===== src/rtl/instr_fetch_unit_if.sv =====
// Fetch-side bus bundle: instruction-memory port, redirect request and the
// decode-facing valid/ready channel with fault status.
interface instr_fetch_unit_if;
    logic [63:0] imem_addr;
    logic [31:0] imem_instr;
    logic        redirect_valid;
    logic [63:0] redirect_pc;
    logic        out_valid;
    logic        out_ready;
    logic [63:0] out_pc;
    logic [31:0] out_instr;
    logic        fetch_fault;
    logic [63:0] fault_pc;

    modport master (
        output imem_addr, out_valid, out_pc, out_instr, fetch_fault, fault_pc,
        input  imem_instr, redirect_valid, redirect_pc, out_ready
    );

    modport slave (
        input  imem_addr, out_valid, out_pc, out_instr, fetch_fault, fault_pc,
        output imem_instr, redirect_valid, redirect_pc, out_ready
    );
endinterface


===== src/rtl/instr_fetch_unit.sv =====
// Instruction fetch unit: drives the PC into a combinational instruction memory,
// buffers {pc, instr} pairs in a small FIFO, and supports redirect and sticky faults.
module instr_fetch_unit #(
    parameter logic [63:0] RESET_PC  = 64'h0,
    parameter int          QDEPTH    = 2,
    parameter int          MEM_BYTES = 16384
) (
    input logic               clk,
    input logic               rst,
    instr_fetch_unit_if.master bus
);
    localparam int                PTR_W   = $clog2(QDEPTH);
    localparam int                CNT_W   = PTR_W + 1;
    localparam logic [63:0]       LAST_PC = 64'(MEM_BYTES) - 64'd4;
    localparam logic [CNT_W-1:0]  DEPTH   = CNT_W'(QDEPTH);

    typedef enum logic {RUN, FAULT} state_t;

    state_t            state, state_nxt;
    logic [63:0]       fetch_pc, fetch_pc_nxt;
    logic [CNT_W-1:0]  count, count_nxt;
    logic [PTR_W-1:0]  rd_ptr, rd_ptr_nxt;
    logic [PTR_W-1:0]  wr_ptr, wr_ptr_nxt;
    logic              fault, fault_nxt;
    logic [63:0]       fault_pc, fault_pc_nxt;

    logic [63:0]       pc_mem    [QDEPTH];
    logic [31:0]       instr_mem [QDEPTH];

    logic bad_pc;
    logic empty;
    logic push;
    logic pop;

    assign bad_pc = (fetch_pc[1:0] != 2'b00) || (fetch_pc > LAST_PC);
    assign empty  = (count == '0);
    assign pop    = bus.out_valid && bus.out_ready;
    // A push may use the slot freed by a same-cycle pop, so a full queue still streams.
    assign push   = (state == RUN) && !bus.redirect_valid && !bad_pc && ((count < DEPTH) || pop);

    assign bus.imem_addr   = fetch_pc;
    assign bus.out_valid   = !empty && !bus.redirect_valid;
    assign bus.out_pc      = empty ? '0 : pc_mem[rd_ptr];
    assign bus.out_instr   = empty ? '0 : instr_mem[rd_ptr];
    assign bus.fetch_fault = fault;
    assign bus.fault_pc    = fault_pc;

    // NOTE: every always_comb output gets a default first so no path leaves it unassigned (no latch).
    always_comb begin
        state_nxt    = state;
        fetch_pc_nxt = fetch_pc;
        count_nxt    = count;
        rd_ptr_nxt   = rd_ptr;
        wr_ptr_nxt   = wr_ptr;
        fault_nxt    = fault;
        fault_pc_nxt = fault_pc;

        if (bus.redirect_valid) begin
            state_nxt    = RUN;
            fetch_pc_nxt = bus.redirect_pc;
            count_nxt    = '0;
            rd_ptr_nxt   = '0;
            wr_ptr_nxt   = '0;
            fault_nxt    = 1'b0;
        end else begin
            if (pop)
                rd_ptr_nxt = rd_ptr + PTR_W'(1);
            if (push) begin
                wr_ptr_nxt   = wr_ptr + PTR_W'(1);
                fetch_pc_nxt = fetch_pc + 64'd4;
            end
            count_nxt = count + CNT_W'(push) - CNT_W'(pop);

            if (state == RUN && bad_pc) begin
                state_nxt    = FAULT;
                fault_nxt    = 1'b1;
                fault_pc_nxt = fetch_pc;
            end
        end
    end

    // NOTE: sequential state uses non-blocking assignments so all registers update together at the edge.
    always_ff @(posedge clk or posedge rst) begin
        if (rst) begin
            state    <= RUN;
            fetch_pc <= RESET_PC;
            count    <= '0;
            rd_ptr   <= '0;
            wr_ptr   <= '0;
            fault    <= 1'b0;
            fault_pc <= '0;
        end else begin
            state    <= state_nxt;
            fetch_pc <= fetch_pc_nxt;
            count    <= count_nxt;
            rd_ptr   <= rd_ptr_nxt;
            wr_ptr   <= wr_ptr_nxt;
            fault    <= fault_nxt;
            fault_pc <= fault_pc_nxt;
        end
    end

    // NOTE: queue storage is not reset; count gates every read, so stale entries are never visible.
    always_ff @(posedge clk) begin
        if (push) begin
            pc_mem[wr_ptr]    <= fetch_pc;
            instr_mem[wr_ptr] <= bus.imem_instr;
        end
    end
endmodule

===== src/flat_wrapper.sv =====
// flat-port wrapper written by rule: the top's interface ports become plain ports
module instr_fetch_unit_flat 
#(
    parameter logic [63:0] RESET_PC  = 64'h0,
    parameter int          QDEPTH    = 2,
    parameter int          MEM_BYTES = 16384
)
  (clk, rst, bus_imem_addr, bus_out_valid, bus_out_pc, bus_out_instr, bus_fetch_fault, bus_fault_pc, bus_imem_instr, bus_redirect_valid, bus_redirect_pc, bus_out_ready);
  instr_fetch_unit_if bus_i ();
  input logic clk;
  input logic rst;
  output wire logic [$bits(bus_i.imem_addr)-1:0] bus_imem_addr;
  output wire logic [$bits(bus_i.out_valid)-1:0] bus_out_valid;
  output wire logic [$bits(bus_i.out_pc)-1:0] bus_out_pc;
  output wire logic [$bits(bus_i.out_instr)-1:0] bus_out_instr;
  output wire logic [$bits(bus_i.fetch_fault)-1:0] bus_fetch_fault;
  output wire logic [$bits(bus_i.fault_pc)-1:0] bus_fault_pc;
  input wire logic [$bits(bus_i.imem_instr)-1:0] bus_imem_instr;
  input wire logic [$bits(bus_i.redirect_valid)-1:0] bus_redirect_valid;
  input wire logic [$bits(bus_i.redirect_pc)-1:0] bus_redirect_pc;
  input wire logic [$bits(bus_i.out_ready)-1:0] bus_out_ready;
  assign bus_imem_addr = bus_i.imem_addr;
  assign bus_out_valid = bus_i.out_valid;
  assign bus_out_pc = bus_i.out_pc;
  assign bus_out_instr = bus_i.out_instr;
  assign bus_fetch_fault = bus_i.fetch_fault;
  assign bus_fault_pc = bus_i.fault_pc;
  assign bus_i.imem_instr = bus_imem_instr;
  assign bus_i.redirect_valid = bus_redirect_valid;
  assign bus_i.redirect_pc = bus_redirect_pc;
  assign bus_i.out_ready = bus_out_ready;
  instr_fetch_unit #(.RESET_PC(RESET_PC), .QDEPTH(QDEPTH), .MEM_BYTES(MEM_BYTES)) u_core (.clk(clk), .rst(rst), .bus(bus_i));
endmodule

===== config.mk =====
export PLATFORM = ihp-sg13g2
export DESIGN_NAME = instr_fetch_unit_flat
export DESIGN_NICKNAME = d
export VERILOG_FILES = /design/src/rtl/instr_fetch_unit_if.sv /design/src/rtl/instr_fetch_unit.sv /design/src/flat_wrapper.sv
export SDC_FILE = /design/constraint.sdc
export NUM_CORES = 1
export LEC_CHECK = 0
export CORE_UTILIZATION = 50
export CTS_CLUSTER_DIAMETER = 30
export DETAILED_ROUTE_END_ITERATION = 8
export DONT_BUFFER_PORTS = 1
export PLACE_DENSITY = 0.76
export SLEW_MARGIN = 20
export SYNTH_ARGS = -nofsm -noshare
export SYNTH_HDL_FRONTEND = slang
export SYNTH_SLANG_ARGS = --single-unit

===== constraint.sdc =====
create_clock -name clk -period 7.4 [get_ports clk]
set_input_delay 1.48 -clock clk [delete_from_list [all_inputs] [get_ports clk]]
set_output_delay 1.48 -clock clk [all_outputs]
set_load 0.05 [all_outputs]

Word-level counts from Yosys, hierarchy flattened
Memory sizes are Yosys's and may differ from the RTL's.
Cells that the tools add are included.
{"block": "op_classes", "muxes": 13, "n_reduce_logical": 17, "n_lt_le_gt_ge": 2, "n_bitwise": 2, "n_addsub": 5}
{"cell": "2-to-1 mux 64 bit", "n": 3}
{"cell": "adder 64 x 3 -> 64 bit (second input constant)", "n": 1}
{"cell": "greater-than comparator 64 x 14 -> 1 bit (second input constant)", "n": 1}
{"cell": "2-to-1 mux 32 bit", "n": 1}
{"cell": "2-to-1 mux 1 bit", "n": 8}
{"cell": "nonzero test 2 bit", "n": 4}
{"cell": "logical AND 1 bit", "n": 6}
{"cell": "zero test 1 bit", "n": 3}
{"cell": "adder 1 bit (second input constant)", "n": 2}
{"cell": "adder 2 x 1 -> 2 bit", "n": 1}
{"cell": "zero test 2 bit", "n": 1}
{"cell": "logical OR 1 bit", "n": 2}
{"cell": "< comparator 2 bit (second input constant)", "n": 1}
{"cell": "2-to-1 mux 2 bit", "n": 1}
{"cell": "NOT 1 bit", "n": 2}
{"cell": "AND reduction 2 bit", "n": 1}
{"cell": "subtractor 2 x 1 -> 2 bit", "n": 1}
{"block": "word_totals", "register_bits": 133, "word_cells": 47, "input_bits": 100, "mem_bits_rw": 192, "n_memories": 2, "out_inout_bits": 226}
{"memory": "u_core.pc_mem", "words": 2, "width": 64, "rd": 1, "rd_ports_with_merged_regs": 0, "write_ports": 1, "line": "instr_fetch_unit.sv:27", "text": "logic [63:0] pc_mem [QDEPTH];"}
{"memory": "u_core.instr_mem", "words": 2, "width": 32, "rd": 1, "rd_ports_with_merged_regs": 0, "write_ports": 1, "line": "instr_fetch_unit.sv:28", "text": "logic [31:0] instr_mem [QDEPTH];"}

Longest topological paths before layout
Gate-level depths: netlist of run 1.
{"block": "depth", "ltp_word": 9, "ltp_mapped": 9, "mapped_depth_nobuf": 5}

Least setup slack after synthesis of run 1
Ideal clock, no wire load.
{"block": "synth_timing", "path_kind": "input to output", "start": "input port bus_redirect_valid", "end": "output port bus_out_valid", "slack_ns": 3.807, "cell_stages": 3, "t_arrival_ns": 2.113, "n_path_buf": 2, "t_required_ns": 5.920, "path_cell_list": "buf_1 buf_1 nor2_1"}
{"block": "synth_via", "elab_chain_len": 2}
{"element": "start, declared", "line": "flat_wrapper.sv:19", "text": "input wire logic [$bits(bus_i.redirect_valid)-1:0] bus_redirect_valid;"}
{"element": "zero test 1 bit", "line": "instr_fetch_unit.sv:42", "text": "assign bus.out_valid = !empty && !bus.redirect_valid;"}
{"element": "logical AND 1 bit", "line": "instr_fetch_unit.sv:42"}
{"element": "end, declared", "line": "flat_wrapper.sv:13", "text": "output wire logic [$bits(bus_i.out_valid)-1:0] bus_out_valid;"}
Every way passes these cells.

Worst setup path after layout of run 1
{"block": "layout_timing", "start": "register u_core.count[0]", "end": "output port bus_out_pc[20]"}
{"block": "layout_via", "elab_chain_len": 2}
{"element": "start, declared", "line": "instr_fetch_unit.sv:21", "text": "logic [CNT_W-1:0] count, count_nxt;"}
{"element": "start signal, assigned", "line": "instr_fetch_unit.sv:95", "text": "count <= count_nxt;"}
{"element": "zero test 2 bit", "line": "instr_fetch_unit.sv:36", "text": "assign empty = (count == '0);"}
{"element": "2-to-1 mux 64 bit", "line": "instr_fetch_unit.sv:43", "text": "assign bus.out_pc = empty ? '0 : pc_mem[rd_ptr];"}
{"element": "end, declared", "line": "flat_wrapper.sv:14", "text": "output wire logic [$bits(bus_i.out_pc)-1:0] bus_out_pc;"}
Every way passes these cells.

==> metrics.md, run 1 <==
| Metric | Value |
|---|---|
| Sequential Power Share | 44.0% |
| Dpl hpwl | roughly 37000 um |
| CTS tree | built |
| Clock Tree Buf Depth | 3 |
| Reg2reg start | u_core.bus.imem_addr[33]$_DFFE_PP0P_ |
| RePlAce Congestion | between 0.6 and 0.7 |
| TritonCTS Sinks | 325 |
| Period utilization | 49.7% |
| Post-cts gate resize count | 0 |
| Sw Share | 17.7% |
| Sw power | ~1.1 mW |
| Slew Limit Headroom | about three quarters |
| Root Driver | buf_8 |
| Comb power frac | under 10% |
| Proportion of layout cells with a drive suffix above 1 | 11.3% |
| Via/cell ratio | between 5 and 6 |
| Measured slew at the worst slew-check pin | around 0.58 ns |
| Initial antenna violation count | 0 |
| DRT Metal2 WL | approximately 25000 um |
| Hold crit path type | register to register |
| Synth Register Bits | between 300 and 400 |
| Power Dens Cells | 190 nW/um^2 |
| Critical Path RT | ~5.9 ns |
| Initial Util | between 50% and 60% |
| Die X | 260 um |
| PortBufs | 0 |
| Reg clk slew, reported paths | 0.02 ns |
| Crit. End Element | output port |
| Fin. Hold Viols | 0 |
| DR iter-0 viols | 399 |
| Ys flop type | dfrbpq_1 |
| Core area | between 50000 and 60000 um^2 |
| CP startpoint | u_core.count[0]$_DFF_PP0_ |
| Largest net degree at the start of global routing | 84 |
| Unrepaired setup endpoints after global routing | no |
| Final min period | approximately 3.7 ns |
| Synth area leader | dfrbpq_1 |
| Combinational family with the most area after synthesis | multiplexers |
| Post-synth design cell area | around 25000 um^2 |
| Post-synthesis compound-gate area fraction | 4.56% |
| Commonest non-fill, non-tap cell in the layout | dfrbpq_1 |
| Pint | ~5.1 mW |
| Final setup vio count | 0 |
| Element type at the critical path start | register |
| Routed WL | slightly below 50000 um |
| Seq/Total Area, Yosys | between 60% and 70% |
| Clock Power Share | 54.4% |
| Global-route wire length before repair | ~72000 um |
| Maximum VDD drop | 3260 uV |
| Data arrival, critical path | between 2 and 2.5 ns |
| Worst-Skew Late Latency | about 0.4 ns |
| Top cells by area, synth | dfrbpq_1, mux2_1, a21oi_1, nand2b_1, nand2_1 |
| Hold Startpoint | u_core.pc_mem[1][14]$_DFFE_PP_ |
| DIE AREA | around 68000 um^2 |
| Post-CTS Repair Setup Buffers | 0 |
| Max Transition Viols Final | 0 |
| Status | finished, violations left |
| Final Power | around 6.2 mW |
| Mux cell area share after synthesis | ~15% |
| Number of global-route vias before repair | between 9000 and 10000 |
| CP Max Fanout | 8 |
| Most frequent cells in the layout | dfrbpq_1, mux2_1, tiehi, buf_16, buf_1 |
| Post-CTS Hold Fix Bufs | 0 |
| Max_cap viols | 0 |
| Total gr overflow | 0 |
| Gr usage total | a little under a tenth |
| Cell Rows | slightly below 60 |
| Yosys top cell area share | a little over three fifths |
| WL Metal3 | approximately 23000 um |
| Critical path cell sequence | nor2_1 > buf_1 > buf_1 > buf_1 > buf_1 > buf_1 > a21oi_1 |
| Failing checks | max-fanout violations |
| Area Growth Syn to Fin | 28.4% |
| Critical path type | register to output port |
| I/O Pins | between 300 and 400 |
| H-tree depth | 4 |
| Xor and xnor area share after synthesis | less than 1% |
| Die H | approximately 260 um |
| Antenna Cells | 0 |
| Post-synthesis simple-gate area fraction | ~13% |
| Slowest stage cell on the critical path | nor2_1 |
| N_taps | 0 |
| Mean Syn Cell Area | ~23 um^2 |
| Cells after Synth | ~1100 |
| Fin Setup TNS | 0 ns |
| DRT antenna net count | 0 |
| Fmax | approximately 0.27 GHz |
| Metal4 routed WL | roughly 950 um |
| Pre-antenna DRT Iters | 4 |
| Final Skew | 0.0106 ns |
| Pleak | 1400 nW |
| CP most frequent cell | buf_1 |
| # DRC | 0 |
| Post-DR wirelength/cell | about 32 um |
| Fin nets | about 1500 |
| Via count | between 8000 and 9000 |
| Max-fanout violation count | 1 |
| TritonCTS buffer count | roughly 100 |
| Critical Path Max Stage Delay | 0.29 ns |
| Synth warnings | 1 |
| Synth unique cells | 32 |
[path summary, 6_finish.rpt]
check / end / slack [ns] / cells after the start
max reg2reg: u_core.instr_mem[1][10]$_DFFE_PP_ / 4.53 / 10
min reg2reg: u_core.pc_mem[1][14]$_DFFE_PP_ / 0.27 / 1
min: u_core.pc_mem[1][14]$_DFFE_PP_ / 0.27 / 1
max in group asynchronous: u_core.bus.imem_addr[8]$_DFFE_PP0P_ / 4.92 / 6
max: bus_out_pc[20] / 3.72 / 7
min in group asynchronous: u_core.bus.imem_addr[44]$_DFFE_PP0P_ / 1.31 / 1
[logic make-up (layout without fill, tap and decap cells)]
logic type | count (synthesis) | after routing
and+or+nand+nor | 362 | 362
DFF | 325 | 325
muxes | 208 | 208
AOI/OAI and AO/OA | 124 | 124
buffers and inverters | 96 | 292
xor gates and xnor gates | 4 | 4
other | 1 | 192
[worst max-delay path: cells and delay by family, from the launching register on]
| kind | cells | cell delay, ns |
|---|---|---|
| AND/OR/NAND/NOR | 1 | 0.29 |
| AO/OA/AOI/OAI | 1 | 0.22 |
| flip-flops | 1 | 0.20 |
| buffers and inverters | 5 | 1.09 |
[layout make-up]
type                            count  area [um^2]
Tie cell                          192         1390
Clock buffer                      140         5910
Fill cell                        2142        17500
Inverter                           13         70.8
Sequential cell                   325        15900
Timing Repair Buffer              109          791
Clock inverter                     30          205
Multi-Input combinational cell    698         8260
[sequential cells by signal, summed over array words and instances, names as in the netlist]
| signal | count |
|---|---|
| u_core.bus.fault_pc | 64 |
| u_core.instr_mem | 64 |
| u_core.wr_ptr | 1 |
| u_core.count | 2 |
| u_core.rd_ptr | 1 |
| u_core.pc_mem | 128 |
| u_core.bus.imem_addr | 64 |
| u_core.state | 1 |
[layer usage]
| layer | GRT usage, % | up-vias | part of all wire (%) |
|---|---|---|---|
| Metal3 | 15.3 | 112 | 47 |
| Metal5 | 0 | - | 0 |
| Metal2 | 22.1 | 3999 | 51 |
| Metal4 | 0.153 | 0 | 2.0 |
| Metal1 | - | 4587 | - |
[synthesized netlist by cell type (2+ instances only)]
cell type,number
dfrbpq_1,325
mux2_1,208
a21oi_1,101
nand2_1,100
nand2b_1,100
and2_1,59
nor2b_1,54
buf_1,50
buf_8,15
inv_1,13
a22oi_1,11
nor4_2,10
nand4_1,9
o21ai_1,9
buf_4,8
nor2_1,8
nor4_1,6
buf_16,5
buf_2,5
nand3_1,5
or3_1,3
xnor2_1,3
a21o_1,2
nand3b_1,2
or2_1,2
[power by group through the flow]
stage	logic, mW	clock network (mW)	registers [mW]
2_1_floorplan	0.0963	0	2.71
3_3_place_gp	0.0973	0	2.75
3_5_place_dp	0.101	0	2.75
4_1_cts	0.101	3.39	2.73
5_1_grt	0.113	3.47	2.74
6_report	0.103	3.37	2.73
[metrics by stage]
stage | worst slack (ns) | instances | hold slack [ns] | cell area, um^2 | util (%)
after floorplan | 3.44 | 1311 | 0.255 | 26800 | -
after global placement | 3.89 | 1337 | 0.264 | 26400 | 52.8
after detailed placement | 3.80 | 1337 | 0.265 | 26400 | 52.8
after CTS | 3.64 | 1507 | 0.271 | 32600 | 65.0
after global routing | 3.47 | 1507 | 0.274 | 32600 | 65.0
final | 3.72 | 1507 | 0.269 | 32600 | 65.0
Power figures use the tool's default switching activity.
==> run 2, diff against run 1 <==
- clock period: 7.4 -> 3.7 ns (I/O delays scaled with it)
==> run 2 against run 1 <==
Against the previous run:
- the flow still finishes with violations (max-fanout violations)
- flip-flop and latch count did not move
- hold slack barely moved
- via count fell by 0.18%
- wire length fell by 0.81%
- critical endpoint is now bus_out_pc[44]
- worst setup slack got worse by 2.9 ns
- utilization fell by 0.36 points
- sequential share of layout area rose by 0.27 points
- count of clock-buffer cells in the layout fell by 12
- final cell count rose by 0.46%
==> metrics.md, run 2 (synthesis results as in run 1) <==
| Metric | Value |
|---|---|
| Worst-Skew Late Latency | 0.40 ns (about the same) |
| CP Max Fanout | 8 (unchanged) |
| CP startpoint | u_core.count[0]$_DFF_PP0_ (unchanged) |
| Worst Hold Slack | 0.269 ns (about the same) |
| PortBufs | 0 (unchanged) |
| Dpl ws | 1.07 ns (was 3.80 ns) |
| Commonest non-fill, non-tap cell in the layout | dfrbpq_1 (unchanged) |
| Failing checks | max-fanout violations (unchanged) |
| TritonCTS Sinks | 325 (unchanged) |
| Post-CTS Repair Setup Buffers | 0 (unchanged) |
| Fmax | about 0.35 GHz |
| N_taps | 0 (unchanged) |
| RePlAce Congestion | 0.613 (was 0.611) |
| Power Dens Cells | 375 nW/um^2 (was 190 nW/um^2) |
| Post-cts gate resize count | 0 (unchanged) |
| TritonCTS buffer count | 99 (was 98) |
| DIE AREA | 67700 um^2 (unchanged) |
| Critical path type | register to output port (unchanged) |
| Fin. Hold Viols | 0 (unchanged) |
| Most frequent cells in the layout | dfrbpq_1, mux2_1, tiehi, buf_16, buf_1 (unchanged) |
| Die H | 260 um (unchanged) |
| Reg clk slew, reported paths | 0.02 ns (about the same) |
| Initial antenna violation count | 0 (unchanged) |
| Final Power | 12.1 mW (was 6.20 mW) |
| Pleak | 1400 nW (about the same) |
| Status | finished, violations left (unchanged) |
| Final min period | ~2.8 ns |
| I/O Pins | 326 (unchanged) |
| Proportion of layout cells with a drive suffix above 1 | 10.8% (was 11.3%) |
| Crit. End Element | output port (unchanged) |
| R2r setup slk | 1.16 ns (was 4.53 ns) |
| Routed WL | 48000 um (was 48400 um) |
| Number of global-route vias before repair | 9100 (was 9104) |
| Critical Path RT | 2.96 ns (was 5.92 ns) |
| Via count | 8682 (was 8698) |
| Antenna Cells | 0 (unchanged) |
| Fin nets | 1546 (was 1537) |
| CTS tree | built (unchanged) |
| Data arrival, critical path | 2.10 ns (was 2.20 ns) |
| Max-fanout violation count | 1 (unchanged) |
| Max Transition Viols Final | 0 (unchanged) |
| Die X | 260 um (unchanged) |
| Cell Rows | 59 (unchanged) |
| Period utilization | about 77% |
| Fin Setup TNS | 0 ns (unchanged) |
| Largest net degree at the start of global routing | 84 (unchanged) |
| Initial Util | 50.6% (unchanged) |
| Hold crit path type | register to register (unchanged) |
| Measured slew at the worst slew-check pin | 0.613 ns (was 0.583 ns) |
| DRT antenna net count | 0 (unchanged) |
| Post-CTS Hold Fix Bufs | 0 (unchanged) |
| Root Driver | buf_8 (unchanged) |
| Reg2reg start | u_core.bus.imem_addr[52]$_DFFE_PP0P_ (was u_core.bus.imem_addr[33]$_DFFE_PP0P_) |
| Slew Limit Headroom | 75.5% (was 76.8%) |
| Global-route wire length before repair | 71000 um (was 71800 um) |
| CP Capture Point | bus_out_pc[44] (was bus_out_pc[20]) |
| Maximum VDD drop | 6370 uV (was 3260 uV) |
| Slowest stage cell on the critical path | nor2_1 (unchanged) |
| # DRC | 0 (unchanged) |
| Area Growth Syn to Fin | 27.6% (was 28.4%) |
| Setup ws final | 0.857 ns (was 3.72 ns) |
| Gr usage total | 9.14% (was 9.23%) |
| Element type at the critical path start | register (unchanged) |
| Final Skew | 0.00795 ns (was 0.0106 ns) |
| Reg2reg end | u_core.pc_mem[0][41]$_DFFE_PP_ (was u_core.instr_mem[1][10]$_DFFE_PP_) |
| Top reg by flops | u_core.pc_mem (unchanged) |
| Via/cell ratio | 5.73 (was 5.77) |
| Critical Path Max Stage Delay | 0.47 ns (was 0.29 ns) |
| Critical path cell sequence | nor2_1 > buf_1 > buf_1 > buf_1 > buf_1 > a21oi_1 (was nor2_1 > buf_1 > buf_1 > buf_1 > buf_1 > buf_1 > a21oi_1) |
| Register-to-Register Path Depth | 9 (was 10) |
| Core area | 50100 um^2 (unchanged) |
| Unrepaired setup endpoints after global routing | no (unchanged) |
| Total gr overflow | 0 (unchanged) |
| CP most frequent cell | buf_1 (unchanged) |
| Max FFs per register | 128 (unchanged) |
| Max_cap viols | 0 (unchanged) |
| Dpl hpwl | 36000 um (was 36500 um) |
| H-tree depth | 4 (unchanged) |
| Post-DR wirelength/cell | 31.7 um (was 32.1 um) |
| DR iter-0 viols | 318 (was 399) |
| Final setup vio count | 0 (unchanged) |
| Pre-antenna DRT Iters | 4 (unchanged) |
| Clock Tree Buf Depth | 3 (unchanged) |
==> run 2: cell count changes in the layout (fill, tap and decap cells not counted) <==
| cell | delta |
|---|---|
| inv_4 | +5 |
| buf_8 | -10 |
| buf_2 | +1 |
| buf_1 | +7 |
| buf_16 | -2 |
| inv_1 | +6 |
==> run 2: report_power, final <==
part           switching, mW  internal [mW]
logic                 0.0872          0.120
registers              0.477           4.98
clock network           1.62           4.86
total                   2.19           9.96
==> run 2: how the worst min path moves through the flow <==
stage | start | depth (start not counted) | slack, ns | endpoint
after floorplan | u_core.pc_mem[1][62]$_DFFE_PP_ | 1 | 0.25 | u_core.pc_mem[1][62]$_DFFE_PP_
after detailed placement | u_core.pc_mem[1][58]$_DFFE_PP_ | 1 | 0.26 | u_core.pc_mem[1][58]$_DFFE_PP_
after CTS | u_core.pc_mem[1][29]$_DFFE_PP_ | 1 | 0.27 | u_core.pc_mem[1][29]$_DFFE_PP_
final | u_core.pc_mem[1][51]$_DFFE_PP_ | 1 | 0.27 | u_core.pc_mem[1][51]$_DFFE_PP_
after global routing | u_core.pc_mem[1][14]$_DFFE_PP_ | 1 | 0.28 | u_core.pc_mem[1][14]$_DFFE_PP_
after global placement | u_core.pc_mem[1][0]$_DFFE_PP_ | 1 | 0.26 | u_core.pc_mem[1][0]$_DFFE_PP_
==> run 2: worst max-delay path, delay by kind of cell (launching register included) <==
kind | cells | cell delay, ns
DFF | 1 | 0.21
and+or+nand+nor | 1 | 0.47
AOI/OAI and AO/OA | 1 | 0.23
buffers and inverters | 4 | 0.79
==> run 2: per-stage QoR <==
stage	area (um^2)	std cells	utilization, %
2_1_floorplan	26800	1311	-
3_3_place_gp	26500	1345	52.9
3_5_place_dp	26500	1345	52.9
4_1_cts	32400	1514	64.6
5_1_grt	32400	1514	64.6
6_report	32400	1514	64.6
==> run 2: layout make-up <==
cell class / count / area (um^2)
clock buffers: 128 / 5590
clock inverters: 41 / 292
fillers: 2164 / 17700
inverters: 13 / 70.8
multi-input cells: 698 / 8260
flip-flops and latches: 325 / 15900
tie cells: 192 / 1390
repair buffers: 117 / 851
==> run 2: layer usage <==
layer | GRT usage (%) | wire length [um] | up-vias
Metal5 | 0 | 0 | -
Metal4 | 0.0254 | 636 | 0
Metal3 | 15.4 | 22600 | 87
Metal2 | 21.7 | 24800 | 3999
Metal1 | - | - | 4596
==> run 3, diff against run 2 <==
- PLACE_DENSITY: 0.76 -> 0.78
- clock period: 3.7 -> 2.3 ns (I/O delays scaled with it)
==> run 3 against run 2 <==
Against the previous run:
- the flow still finishes with violations (max-fanout violations)
- clock skew is 0.0030 ns higher
- hold slack worse by 0.13 ns
- final cell count is 8.4% higher
- non-clock buffer count is 120 higher
- wire length is 7.2% higher
- flip-flop and latch count stayed put
- clock power is 67% higher
==> metrics.md, run 3 (synthesis results as in run 1) <==
| Metric | Value |
|---|---|
| DRT antenna net count | 0 (unchanged) |
| Status | finished, violations left (unchanged) |
| Most frequent cells in the layout | dfrbpq_1, buf_1, mux2_1, tiehi, buf_16 (was dfrbpq_1, mux2_1, tiehi, buf_16, buf_1) |
| DRT Metal2 WL | 26500 um (was 24800 um) |
| Filler cells | 2049 (was 2164) |
| Power Dens Cells | 594 nW/um^2 (was 375 nW/um^2) |
| Final Power | 19.9 mW (was 12.1 mW) |
| Fin cells | 1641 (was 1514) |
| Die X | 260 um (unchanged) |
| Proportion of layout cells with a drive suffix above 1 | 11.7% (was 10.8%) |
| Critical path type | register to output port (unchanged) |
| Top reg by flops | u_core.pc_mem (unchanged) |
| I/O Pins | 326 (unchanged) |
| Cell Rows | 59 (unchanged) |
| Largest net degree at the start of global routing | 84 (unchanged) |
| Worst-Skew Late Latency | 0.40 ns (about the same) |
| Max_cap viols | 0 (unchanged) |
| TritonCTS Sinks | 325 (unchanged) |
| Clock Tree Buf Depth | 3 (unchanged) |
| Total gr overflow | 0 (unchanged) |
| Unrepaired setup endpoints after global routing | no (unchanged) |
| Area Growth Syn to Fin | 32.2% (was 27.6%) |
| Metal4 routed WL | 846 um (was 636 um) |
| Core area | 50100 um^2 (unchanged) |
| Period utilization | between 90% and 100% |
| DIE AREA | 67700 um^2 (unchanged) |
| Pre-antenna DRT Iters | 4 (unchanged) |
| CP Max Fanout | 8 (unchanged) |
| Hold crit path type | input port to register (was register to register) |
| Final min period | about 2.1 ns |
| Commonest non-fill, non-tap cell in the layout | dfrbpq_1 (unchanged) |
| Reg clk slew, reported paths | 0.02 ns (about the same) |
| Max FFs per register | 128 (unchanged) |
| Gr usage total | 9.81% (was 9.14%) |
| N_taps | 0 (unchanged) |
| Dpl ws | 0.335 ns (was 1.07 ns) |
| CP most frequent cell | buf_1 (unchanged) |
| Fmax | approximately 0.48 GHz |
| Worst Hold Slack | 0.136 ns (was 0.269 ns) |
| Max Used Layer | Metal5 (was Metal4) |
| PortBufs | 0 (unchanged) |
| Critical Path RT | 1.84 ns (was 2.96 ns) |
| Max-fanout violation count | 1 (unchanged) |
| Element type at the critical path start | register (unchanged) |
| Via count | 9266 (was 8682) |
| Routed WL | 51400 um (was 48000 um) |
| Setup ws final | 0.195 ns (was 0.857 ns) |
| Root Driver | buf_8 (unchanged) |
| Post-CTS Hold Fix Bufs | 0 (unchanged) |
| Fin Setup TNS | 0 ns (unchanged) |
| Antenna Cells | 0 (unchanged) |
| Placed Instances | 1465 (was 1345) |
| Via/cell ratio | 5.65 (was 5.73) |
| Dpl hpwl | 38500 um (was 36000 um) |
| Critical Path Max Stage Delay | 0.26 ns (was 0.47 ns) |
| Die H | 260 um (unchanged) |
| Data arrival, critical path | 1.64 ns (was 2.10 ns) |
| Initial antenna violation count | 0 (unchanged) |
| RePlAce Congestion | 0.631 (was 0.613) |
| DR iter-0 viols | 534 (was 318) |
| Number of global-route vias before repair | 9620 (was 9100) |
| Failing checks | max-fanout violations (unchanged) |
| CTS tree | built (unchanged) |
| Global-route wire length before repair | 76400 um (was 71000 um) |
| # DRC | 0 (unchanged) |
| Post-DR wirelength/cell | 31.3 um (was 31.7 um) |
| Cell family with most CP delay | buffers and inverters (unchanged) |
| Initial Util | 50.6% (unchanged) |
| WL Metal3 | 24100 um (was 22600 um) |
| Measured slew at the worst slew-check pin | 0.555 ns (was 0.613 ns) |
| Final Skew | 0.0109 ns (was 0.00795 ns) |
| Crit. End Element | output port (unchanged) |
| Final setup vio count | 0 (unchanged) |
| Fin. Hold Viols | 0 (unchanged) |
| Pleak | 1360 nW (was 1400 nW) |
| Slowest stage cell on the critical path | buf_1 (was nor2_1) |
| Max Transition Viols Final | 0 (unchanged) |
| Fin nets | 1668 (was 1546) |
| Worst path bufs/invs | 4 (unchanged) |
| H-tree depth | 4 (unchanged) |
| TritonCTS buffer count | 101 (was 99) |
| Critical path cell sequence | buf_4 > buf_1 > buf_1 > nand2_1 > a21oi_1 > buf_1 (was nor2_1 > buf_1 > buf_1 > buf_1 > buf_1 > a21oi_1) |
| Slew Limit Headroom | 77.8% (was 75.5%) |
| Maximum VDD drop | 9870 uV (was 6370 uV) |
==> run 3: cell count changes in the layout (fill, tap and decap cells not counted), sizes merged <==
cell | before | now
buf | 245 | 372
==> run 3: path summary, 6_finish.rpt <==
path,end,cells after the start,start,slack [ns]
hold / removal,u_core.state$_DFFE_PP0P_,1,bus_redirect_valid,0.14
min in group asynchronous,u_core.bus.imem_addr[40]$_DFFE_PP0P_,1,rst,0.27
setup reg to reg,u_core.bus.imem_addr[5]$_DFFE_PP0P_,8,u_core.bus.imem_addr[27]$_DFFE_PP0P_,0.31
hold reg to reg,u_core.pc_mem[1][35]$_DFFE_PP_,1,u_core.pc_mem[1][35]$_DFFE_PP_,0.27
setup / recovery,bus_out_pc[2],6,u_core.rd_ptr$_DFFE_PP0P_,0.20
max in group asynchronous,u_core.bus.fault_pc[6]$_DFFE_PP0P_,4,rst,1.37
==> run 3: what timing repair did <==
item,in CTS,in global routing
setup buffers,0,0
endpoints found under the setup margin,0,21
gates resized for setup,0,6
==> run 3: final cells by class <==
class / instances / area [um^2] / share of cell area, %
Clock buffer: 135 / 5800 / 17.3
Sequential cell: 325 / 15900 / 47.5
Multi-Input combinational cell: 698 / 8260 / 24.6
Timing Repair Buffer: 237 / 1810 / 5.38
Clock inverter: 41 / 281 / 0.839
Inverter: 13 / 72.6 / 0.216
Tie cell: 192 / 1390 / 4.16
==> run 3: through the flow <==
step,util [%],instance area (um^2)
after global routing,66.9,33500
after global placement,54.8,27400
after floorplan,-,26800
final,66.9,33500
after CTS,66.9,33500
after detailed placement,54.8,27400
==> run 3: worst register-to-register path, stage by stage (launching register included) <==
cell      delay, ns
dfrbpq_1       0.33
nor4_2         0.20
nand4_1        0.18
nor4_2         0.22
buf_1          0.22
buf_1          0.20
buf_1          0.22
mux2_1         0.21
o21ai_1        0.08
==> run 3: report_power, final <==
part / internal, mW / switching [mW]
Sequential: 8.01 / 0.549
Combinational: 0.221 / 0.384
Clock: 8.09 / 2.66
Total: 16.3 / 3.60
==> run 3: metal layers <==
layer,vias to the layer above,track usage [%]
Metal4,2,0.121
Metal1,4876,-
Metal3,140,16.3
Metal2,4248,23.6
Metal5,-,0
